==> src/rtl/simple_gen_weight_store.sv <==
// Run-time loadable weight/bias store for simple_generator: four registered ROM-style
// read ports backed by register files filled from a host valid/ready word stream.
`timescale 1ns/1ps

module simple_gen_weight_store #(
  parameter int LATENT_DIM   = 2,
  parameter int HIDDEN_SIZE  = 3,
  parameter int OUTPUT_SIZE  = 9,
  parameter int DATA_WIDTH   = 16,
  parameter int WEIGHT_WIDTH = 8
) (
  input  logic                           clk,
  input  logic                           rst_n,
  input  logic                           load_start,
  input  logic                           load_valid,
  input  logic [DATA_WIDTH-1:0]          load_data,
  output logic                           load_ready,
  output logic                           load_done,
  output logic                           params_valid,
  output logic                           range_err,
  output logic [DATA_WIDTH-1:0]          checksum,
  input  logic [3:0]                     w1_addr,
  output logic signed [WEIGHT_WIDTH-1:0] w1_data,
  input  logic [1:0]                     b1_addr,
  output logic signed [DATA_WIDTH-1:0]   b1_data,
  input  logic [4:0]                     w2_addr,
  output logic signed [WEIGHT_WIDTH-1:0] w2_data,
  input  logic [3:0]                     b2_addr,
  output logic signed [DATA_WIDTH-1:0]   b2_data
);

  localparam int N_W1 = LATENT_DIM * HIDDEN_SIZE;
  localparam int N_B1 = HIDDEN_SIZE;
  localparam int N_W2 = HIDDEN_SIZE * OUTPUT_SIZE;
  localparam int N_B2 = OUTPUT_SIZE;

  typedef enum logic [2:0] {IDLE, LD_W1, LD_B1, LD_W2, LD_B2} state_t;

  state_t state, state_next;
  logic [4:0] counter, counter_next;

  logic [WEIGHT_WIDTH-1:0] w1_mem [N_W1];
  logic [DATA_WIDTH-1:0]   b1_mem [N_B1];
  logic [WEIGHT_WIDTH-1:0] w2_mem [N_W2];
  logic [DATA_WIDTH-1:0]   b2_mem [N_B2];

  logic in_load, last_word, accept, final_accept, is_weight, weight_bad;
  logic [WEIGHT_WIDTH-1:0] w1_rd, w2_rd;
  logic [DATA_WIDTH-1:0]   b1_rd, b2_rd;

  assign in_load      = (state != IDLE);
  assign load_ready   = in_load;
  assign last_word    = (state == LD_B2) && (counter == 5'(N_B2 - 1));
  // A word coinciding with load_start is dropped, except the very last one of a load.
  assign accept       = load_valid && in_load && (!load_start || last_word);
  assign final_accept = accept && last_word;
  assign is_weight    = (state == LD_W1) || (state == LD_W2);
  assign weight_bad   = !((&load_data[DATA_WIDTH-1:WEIGHT_WIDTH-1]) ||
                          (~|load_data[DATA_WIDTH-1:WEIGHT_WIDTH-1]));

  always_ff @(posedge clk) begin
    if (!rst_n) begin
      state   <= IDLE;
      counter <= '0;
    end else begin
      state   <= state_next;
      counter <= counter_next;
    end
  end

  always_comb begin
    state_next   = state;
    counter_next = counter;
    if (load_start) begin
      state_next   = LD_W1;
      counter_next = '0;
    end else if (accept) begin
      counter_next = counter + 5'd1;
      case (state)
        LD_W1: if (counter == 5'(N_W1 - 1)) begin
          state_next   = LD_B1;
          counter_next = '0;
        end
        LD_B1: if (counter == 5'(N_B1 - 1)) begin
          state_next   = LD_W2;
          counter_next = '0;
        end
        LD_W2: if (counter == 5'(N_W2 - 1)) begin
          state_next   = LD_B2;
          counter_next = '0;
        end
        LD_B2: if (counter == 5'(N_B2 - 1)) begin
          state_next   = IDLE;
          counter_next = '0;
        end
        default: ;
      endcase
    end
  end

  always_ff @(posedge clk) begin
    if (!rst_n) begin
      for (int i = 0; i < N_W1; i++) w1_mem[i] <= '0;
      for (int i = 0; i < N_B1; i++) b1_mem[i] <= '0;
      for (int i = 0; i < N_W2; i++) w2_mem[i] <= '0;
      for (int i = 0; i < N_B2; i++) b2_mem[i] <= '0;
    end else if (accept) begin
      for (int i = 0; i < N_W1; i++)
        if (state == LD_W1 && counter == 5'(i)) w1_mem[i] <= load_data[WEIGHT_WIDTH-1:0];
      for (int i = 0; i < N_B1; i++)
        if (state == LD_B1 && counter == 5'(i)) b1_mem[i] <= load_data;
      for (int i = 0; i < N_W2; i++)
        if (state == LD_W2 && counter == 5'(i)) w2_mem[i] <= load_data[WEIGHT_WIDTH-1:0];
      for (int i = 0; i < N_B2; i++)
        if (state == LD_B2 && counter == 5'(i)) b2_mem[i] <= load_data;
    end
  end

  // Restart clears load status last so it wins over a coincident final accept.
  always_ff @(posedge clk) begin
    if (!rst_n) begin
      load_done    <= 1'b0;
      params_valid <= 1'b0;
      range_err    <= 1'b0;
      checksum     <= '0;
    end else begin
      load_done <= 1'b0;
      if (accept) begin
        checksum <= checksum + load_data;
        if (is_weight && weight_bad) range_err <= 1'b1;
      end
      if (final_accept) begin
        load_done    <= 1'b1;
        params_valid <= 1'b1;
      end
      if (load_start) begin
        checksum     <= '0;
        range_err    <= 1'b0;
        params_valid <= 1'b0;
      end
    end
  end

  always_comb begin
    w1_rd = '0;
    b1_rd = '0;
    w2_rd = '0;
    b2_rd = '0;
    for (int i = 0; i < N_W1; i++) if (w1_addr == 4'(i)) w1_rd = w1_mem[i];
    for (int i = 0; i < N_B1; i++) if (b1_addr == 2'(i)) b1_rd = b1_mem[i];
    for (int i = 0; i < N_W2; i++) if (w2_addr == 5'(i)) w2_rd = w2_mem[i];
    for (int i = 0; i < N_B2; i++) if (b2_addr == 4'(i)) b2_rd = b2_mem[i];
  end

  // Reads are blanked during a load so a half-written parameter set is never served.
  always_ff @(posedge clk) begin
    if (!rst_n) begin
      w1_data <= '0;
      b1_data <= '0;
      w2_data <= '0;
      b2_data <= '0;
    end else begin
      w1_data <= in_load ? '0 : w1_rd;
      b1_data <= in_load ? '0 : b1_rd;
      w2_data <= in_load ? '0 : w2_rd;
      b2_data <= in_load ? '0 : b2_rd;
    end
  end

endmodule
==> config.mk <==
export PLATFORM = ihp-sg13g2
export DESIGN_NAME = simple_gen_weight_store
export DESIGN_NICKNAME = d
export VERILOG_FILES = /design/src/rtl/simple_gen_weight_store.sv
export SDC_FILE = /design/constraint.sdc
export NUM_CORES = 1
export LEC_CHECK = 0
export BUFFER_PORTS_ARGS = -buffer_cell sg13g2_buf_1
export CAP_MARGIN = 20
export CORE_ASPECT_RATIO = 0.7
export CORE_UTILIZATION = 33
export CTS_CLUSTER_DIAMETER = 150
export DETAILED_ROUTE_END_ITERATION = 8
export GPL_ROUTABILITY_DRIVEN = 0
export SLEW_MARGIN = 20
export SYNTH_ARGS = -nofsm -noshare
export SYNTH_HDL_FRONTEND = slang
export SYNTH_SLANG_ARGS = --single-unit
==> constraint.sdc <==
create_clock -name clk -period 4.05 [get_ports clk]
set_input_delay 0.405 -clock clk [delete_from_list [all_inputs] [get_ports clk]]
set_output_delay 0.405 -clock clk [all_outputs]
set_load 0.05 [all_outputs]
==> results of run 1 <==
## worst max path at each step
stage / startpoint / endpoint / slack [ns]
CTS: counter[1] / b1_mem[0][5] / 1.50
finish: counter[1] / b1_mem[0][5] / 1.48
floorplan: load_data[1] / checksum[15] / 2.11
detailed placement: counter[1] / b1_mem[0][5] / 1.48
global route: counter[4] / b2_mem[0][46] / 1.24
global placement: load_start / b1_mem[0][18] / 1.55
## area by class of cell
cell class,instances,area (um2)
fillers,8693,86430
repair buffers,349,2533
multi-input cells,1775,17840
flip-flops and latches,531,26010
clock buffers,98,4445
tie cells,531,3854
inverters,27,147.0
## cells in the mapped netlist (2+ instances only)
library cell  count  share of area, %
nor2_1          210               3.2
and2_1           51              0.99
inv_1            27              0.31
nor2_2            2             0.046
a221oi_1          6              0.19
nand4_1          40              0.93
mux2_1          235               9.1
nand2_2           2             0.046
nor3_1           30              0.58
o21ai_1         247               4.8
dfrbpq_1        531                55
and2_2           11              0.26
nor2b_1          35              0.68
nor4_1            9              0.21
buf_1           181               2.8
nand3b_1          2             0.054
buf_8            19              0.96
a21oi_1          98               1.9
buf_4            24              0.74
nand3_1          49              0.95
xor2_1            4              0.12
nand2b_1         35              0.68
a21o_1            3             0.081
nand2_1         438               6.8
or3_1             4              0.11
and3_1            2             0.054
and4_1            6              0.19
buf_16            2              0.19
xnor2_1          20              0.62
buf_2            78               1.5
a22oi_1         196               4.5
or2_1            32              0.62
nor3_2            3              0.10
## through the flow
stage / cell area [um2] / instances / hold slack [ns]
6_report: 54830 / 3311 / 0.2906
5_1_grt: 54830 / 3311 / 0.2467
4_1_cts: 54830 / 3311 / 0.2923
3_5_place_dp: 50380 / 3213 / 0.2824
3_3_place_gp: 50380 / 3213 / 0.2812
2_1_floorplan: 50760 / 3168 / 0.2725
## kinds of logic after synthesis
family | count (synthesis)
other | 1
and+or+nand+nor | 965
DFF | 531
xor gates and xnor gates | 24
AOI/OAI and AO/OA | 550
muxes | 236
buffers and inverters | 331
## metal layers
layer / GRT usage (%) / wire length, um
Metal3: 14.51 / 52520
Metal4: 0.08606 / 3309
Metal5: 0.08751 / 410
Metal2: 16.73 / 47640
## sequential cells by signal, summed over array words and instances (netlist names)
name and flops:
b1_data 16, b1_mem 48, b2_data 16, b2_mem 144, checksum 16, counter 5, load_done 1, params_valid 1
range_err 1, state 3, w1_data 8, w1_mem 48, w2_data 8, w2_mem 216
## tightest hold or removal path, stage by stage (launching register included)
cell and delay, ns:
dfrbpq_1 0.17, nand3_1 0.04, o21ai_1 0.04
## power by group
part | internal, W | switching [W]
Clock | 0.00351 | 0.00168
Sequential | 0.00711 | 0.00000256
Combinational | 0.0000944 | 0.000257
Total | 0.0107 | 0.00194
==> results.ini, run 1 <==
[cells_and_area]
final_core_util_pct = 38.81
mostFrequentLayoutCells = 531 x dfrbpq_1, 531 x tiehi, 438 x nand2_1
final_nets = 3334
drive_above_1_share_pct = 3.594
syn2layout_area_growth_pct = 16.87
antennaDiodeCount = 0

[setup_path]
reg_to_reg_critical_path_endpoint = b1_mem[0][5]
crit_path_start_kind = flop
critical_path.top_delay_family = simple AND/OR/NAND/NOR gates
reg2reg_depth = 10
worstPathBufferInverterCount = 2
worst_r2r_startpoint = counter[1]
worst_path_largest_cell_delay_ns = 0.38
worstSetupEndpointType = flop
worst-endpoint-required_ns = 4.28
timing.critical_path.slowest_stage_cell = o21ai_1
setup_slack_on_the_worst_flop_to_flop_path_ns = 1.48
worst-setup-path-type = reg2reg
cp_max_fo = 8
cell_depth_of_the_worst_setup_path = 10
critPathArrivalTime_ns = 2.80
cp_cell_sequence = nor2_2 > nand3_1 > nor2_2 > o21ai_1 > nor3_2 > nand3_1 > o21ai_1 > buf_1 > buf_1 > mux2_1

[cts]
cts_hold_buf = 0
clk_pin_slew_worst_paths_ns = 0.02
root_buffer = buf_16
clkSinkCount = 531
post_cts_resized = 0
cts.path.max_buffers = 3
cts_setup_buffers = 0
numCtsBuffers = 84
clkLatencyLatePin_ns = 0.36
cts_tree = built
cts_max_level = 4

[grt]
grt_overflow_total = 0
grt_max_degree = 17
grt_usage_pct = 7.825
wire_length_of_the_first_global_routing_pass_mm = 152.5
first_global_vias = 20210
grt_antenna_before_repair = 0

[timing]
finalHoldViolCount = 0
fanout_violations = 1
final_critical_path_setup_slack_ns = 1.485
grt_setup_unrepaired = no
slew_headroom_pct = 72.10
final.setup_skew_ns = 0.03837
max_slew.worst_pin.slew_ns = 0.6995
final.period_utilization_pct = 63.34
totalNegativeSetupSlack_ns = 0
minimum_clock_period_after_layout_ns = 2.565
finalSetupViolations = 0
report.final.slew_viol_count = 0
maxClockFrequency_ghz = 0.3898

[route]
drc_viols = 0
first_pass_iters = 4
detail_route.iter0.violations = 1069
post_drt_wl_per_cell_um = 31.37
via_count = 19630
route.antenna.remaining_nets = 0
detail_route.wirelength_mm = 103.9
detailed_route_vias_per_instance = 5.928

[status]
failed_checks = max-fanout violations
status = finished with violations

[yosys]
netlist_instances = 2638
postSynthAreaPerCell_um2 = 17.78
synth.distinct_cells = 39
synth-compound-area-share_pct = 11.47
ys.warnings.count = 2
synth_seq_area_share_pct = 55.46
dominant_combinational_cell_family_by_area_after_synthesis = simple AND/OR/NAND/NOR gates
synthMuxAreaShare_pct = 9.172
post_synth_and_or_nand_nor_area_fraction_pct = 16.62
synth_flop_cell = dfrbpq_1
synth-xor-area-share_pct = 0.7427
syn_area_um2 = 46910
synth_seq_cells = 531

[floorplan]
tap_cells = 0
fp.dieH_um = 350.5
dieArea_um2 = 170200
core_rows = 83
core-area_um2 = 141300
floorplan.initialDensity_pct = 33.21
die_x_um = 485.6
pin_count = 103

[hold_path]
whs_endpoint = w2_mem[1][14]
worstHoldPathType = reg2reg
worst_hold_path.num_cells = 2
worstHoldStart = w2_mem[1][14]

[job]
maxCapViolCount = 0

[power_and_ir_drop]
power_per_cell_area_nw_per_um2 = 231.0
cellLeakagePower_nw = 5678
vdd_drop_max_mv = 17.30
power_w = 0.01266

[placement]
detailedPlacementHpwl_mm = 80.24
post-place-ws_ns = 1.484
number_of_buffer_cells_added_on_primary_ports = 102

Power figures use the tool's default switching activity.
==> inputs of run 2 (changes only) <==
==> constraint.sdc (replaced) <==
create_clock -name clk -period 2.2 [get_ports clk]
set_input_delay 0.22 -clock clk [delete_from_list [all_inputs] [get_ports clk]]
set_output_delay 0.22 -clock clk [all_outputs]
set_load 0.05 [all_outputs]
==> results.ini, run 2 (same netlist as run 1, synthesis figures left out) <==
[setup_path]
worst-endpoint-required_ns = 2.42
critical_path.top_delay_family = simple AND/OR/NAND/NOR gates
cp_max_fo = 8
timing.critical_path.slowest_stage_cell = nor3_2
worst-setup-path-type = reg2reg
worst_path_largest_cell_delay_ns = 0.20
cell_type_with_the_highest_occurrence_count_on_the_critical_path = buf_2
worstSetupEndpointType = flop
cp_cell_sequence = nor2b_2 > nand3_1 > nor2_2 > o21ai_1 > nor3_2 > buf_2 > nand3_1 > buf_1 > o21ai_1 > buf_2 > buf_2 > mux2_1
critPathArrivalTime_ns = 2.27
cell_depth_of_the_worst_setup_path = 12
worstPathBufferInverterCount = 4
reg2reg_depth = 12
crit_path_start_kind = flop

[timing]
fin_worst_hold_slack_ns = 0.1191
minimum_clock_period_after_layout_ns = 2.047
slew_headroom_pct = 78.56
final_critical_path_setup_slack_ns = 0.1533
final.period_utilization_pct = 93.03
maxClockFrequency_ghz = 0.4886
finalHoldViolCount = 0
grt_setup_unrepaired = yes
fanout_violations = 1
max_slew.worst_pin.slew_ns = 0.5376
finalSetupViolations = 0
final.setup_skew_ns = 0.02160
report.final.slew_viol_count = 0

[floorplan]
core-area_um2 = 141300
dieArea_um2 = 170200
tap_cells = 0
fp.dieH_um = 350.5
pin_count = 103
die_x_um = 485.6
floorplan.initialDensity_pct = 33.21
core_rows = 83

[route]
via_count = 19860
detail_route.wirelength_mm = 105.8
route.antenna.remaining_nets = 0
metal3_wirelength_mm = 53.86
first_pass_iters = 5
wirelength_metal2_mm = 48.47
detailed_route_vias_per_instance = 5.839
metal4WireLength_mm = 3.194
post_drt_wl_per_cell_um = 31.11
drc_viols = 0
detail_route.iter0.violations = 1019

[placement]
detailedPlacementHpwl_mm = 81.61
number_of_buffer_cells_added_on_primary_ports = 102
detailed_place.area_um2 = 51270
post-place-ws_ns = 0.09982

[cts]
clkSinkCount = 531
cts_tree = built
clkLatencyLatePin_ns = 0.35
cts.path.max_buffers = 3
numCtsBuffers = 85
cts_hold_buf = 0
clk_pin_slew_worst_paths_ns = 0.03
root_buffer = buf_16
cts_max_level = 4

[status]
status = finished with violations
failed_checks = max-fanout violations

[hold_path]
worst_hold_path.num_cells = 3
worstHoldPathType = in2reg

[grt]
grt_usage_pct = 7.931
grt_antenna_before_repair = 0
wire_length_of_the_first_global_routing_pass_mm = 154.3
grt_max_degree = 17
grt_overflow_total = 0
first_global_vias = 20570

[job]
maxCapViolCount = 0

[cells_and_area]
drive_above_1_share_pct = 5.616
syn2layout_area_growth_pct = 19.12
largest_reg_flops = 216
mostFrequentLayoutCells = 531 x dfrbpq_1, 531 x tiehi, 438 x nand2_1
stdcell_area_um2 = 55880
final_nets = 3423
max_flop_register = w2_mem
top_regs = w2_mem: 216 flops, b2_mem: 144 flops
final.fill_count = 8694

[power_and_ir_drop]
vdd_drop_max_mv = 8.711
cellLeakagePower_nw = 5627
power_per_cell_area_nw_per_um2 = 420.1
power_w = 0.02348

[run 2: final timing paths]
check | slack (ns) | from | to
worst max register to register | 0.15 | counter[3] | b1_mem[0][18]
worst min register to register | 0.29 | range_err | range_err
worst min-delay path | 0.12 | load_start | state[0]
worst max-delay path | 0.15 | counter[3] | b1_mem[0][18]
[run 2: metrics by stage]
stage,util [%],std cells,TNS (ns)
2_1_floorplan,-,3168,0
3_3_place_gp,36.29,3294,0
3_5_place_dp,36.29,3294,0
4_1_cts,39.48,3394,0
5_1_grt,39.56,3401,-0.05023
6_report,39.56,3402,0
[run 2: area by class of cell]
class                      count  area (um2)  share of cell area (%)
sequential                   531       26010                   46.55
multi-input combinational   1775       17840                   31.93
clock buffer                  99        4491                   8.036
tie                          531        3854                   6.896
timing repair buffer         437        3520                   6.299
inverter                      27       148.8                  0.2662
clock inverter                 1       5.443                0.009741
antenna                        1       5.443                0.009741
[run 2: per-layer routing]
layer / part of all wire, % / track usage [%]
Metal3: 51 / 14.95
Metal5: 0.29 / 0.04574
Metal4: 3.0 / 0.1451
Metal2: 46 / 16.64
[run 2: power by group]
group,internal (W),switching [W]
registers,0.0131,0.00000465
logic,0.000188,0.000491
clock network,0.00653,0.00317
[run 2: worst register-to-register path: cells and delay by family, from the launching register on]
| family | cells | stage delay [ns] |
|---|---|---|
| and+or+nand+nor | 5 | 0.67 |
| buffers and inverters | 4 | 0.66 |
| AOI/OAI and AO/OA | 2 | 0.22 |
| muxes | 1 | 0.20 |
| DFF | 1 | 0.18 |
[run 2: timing repair]
| action | CTS | global route |
|---|---|---|
| endpoints found under the setup margin | 0 | 128 |
| gates resized for setup | 0 | 14 |
| setup buffers | 0 | 7 |
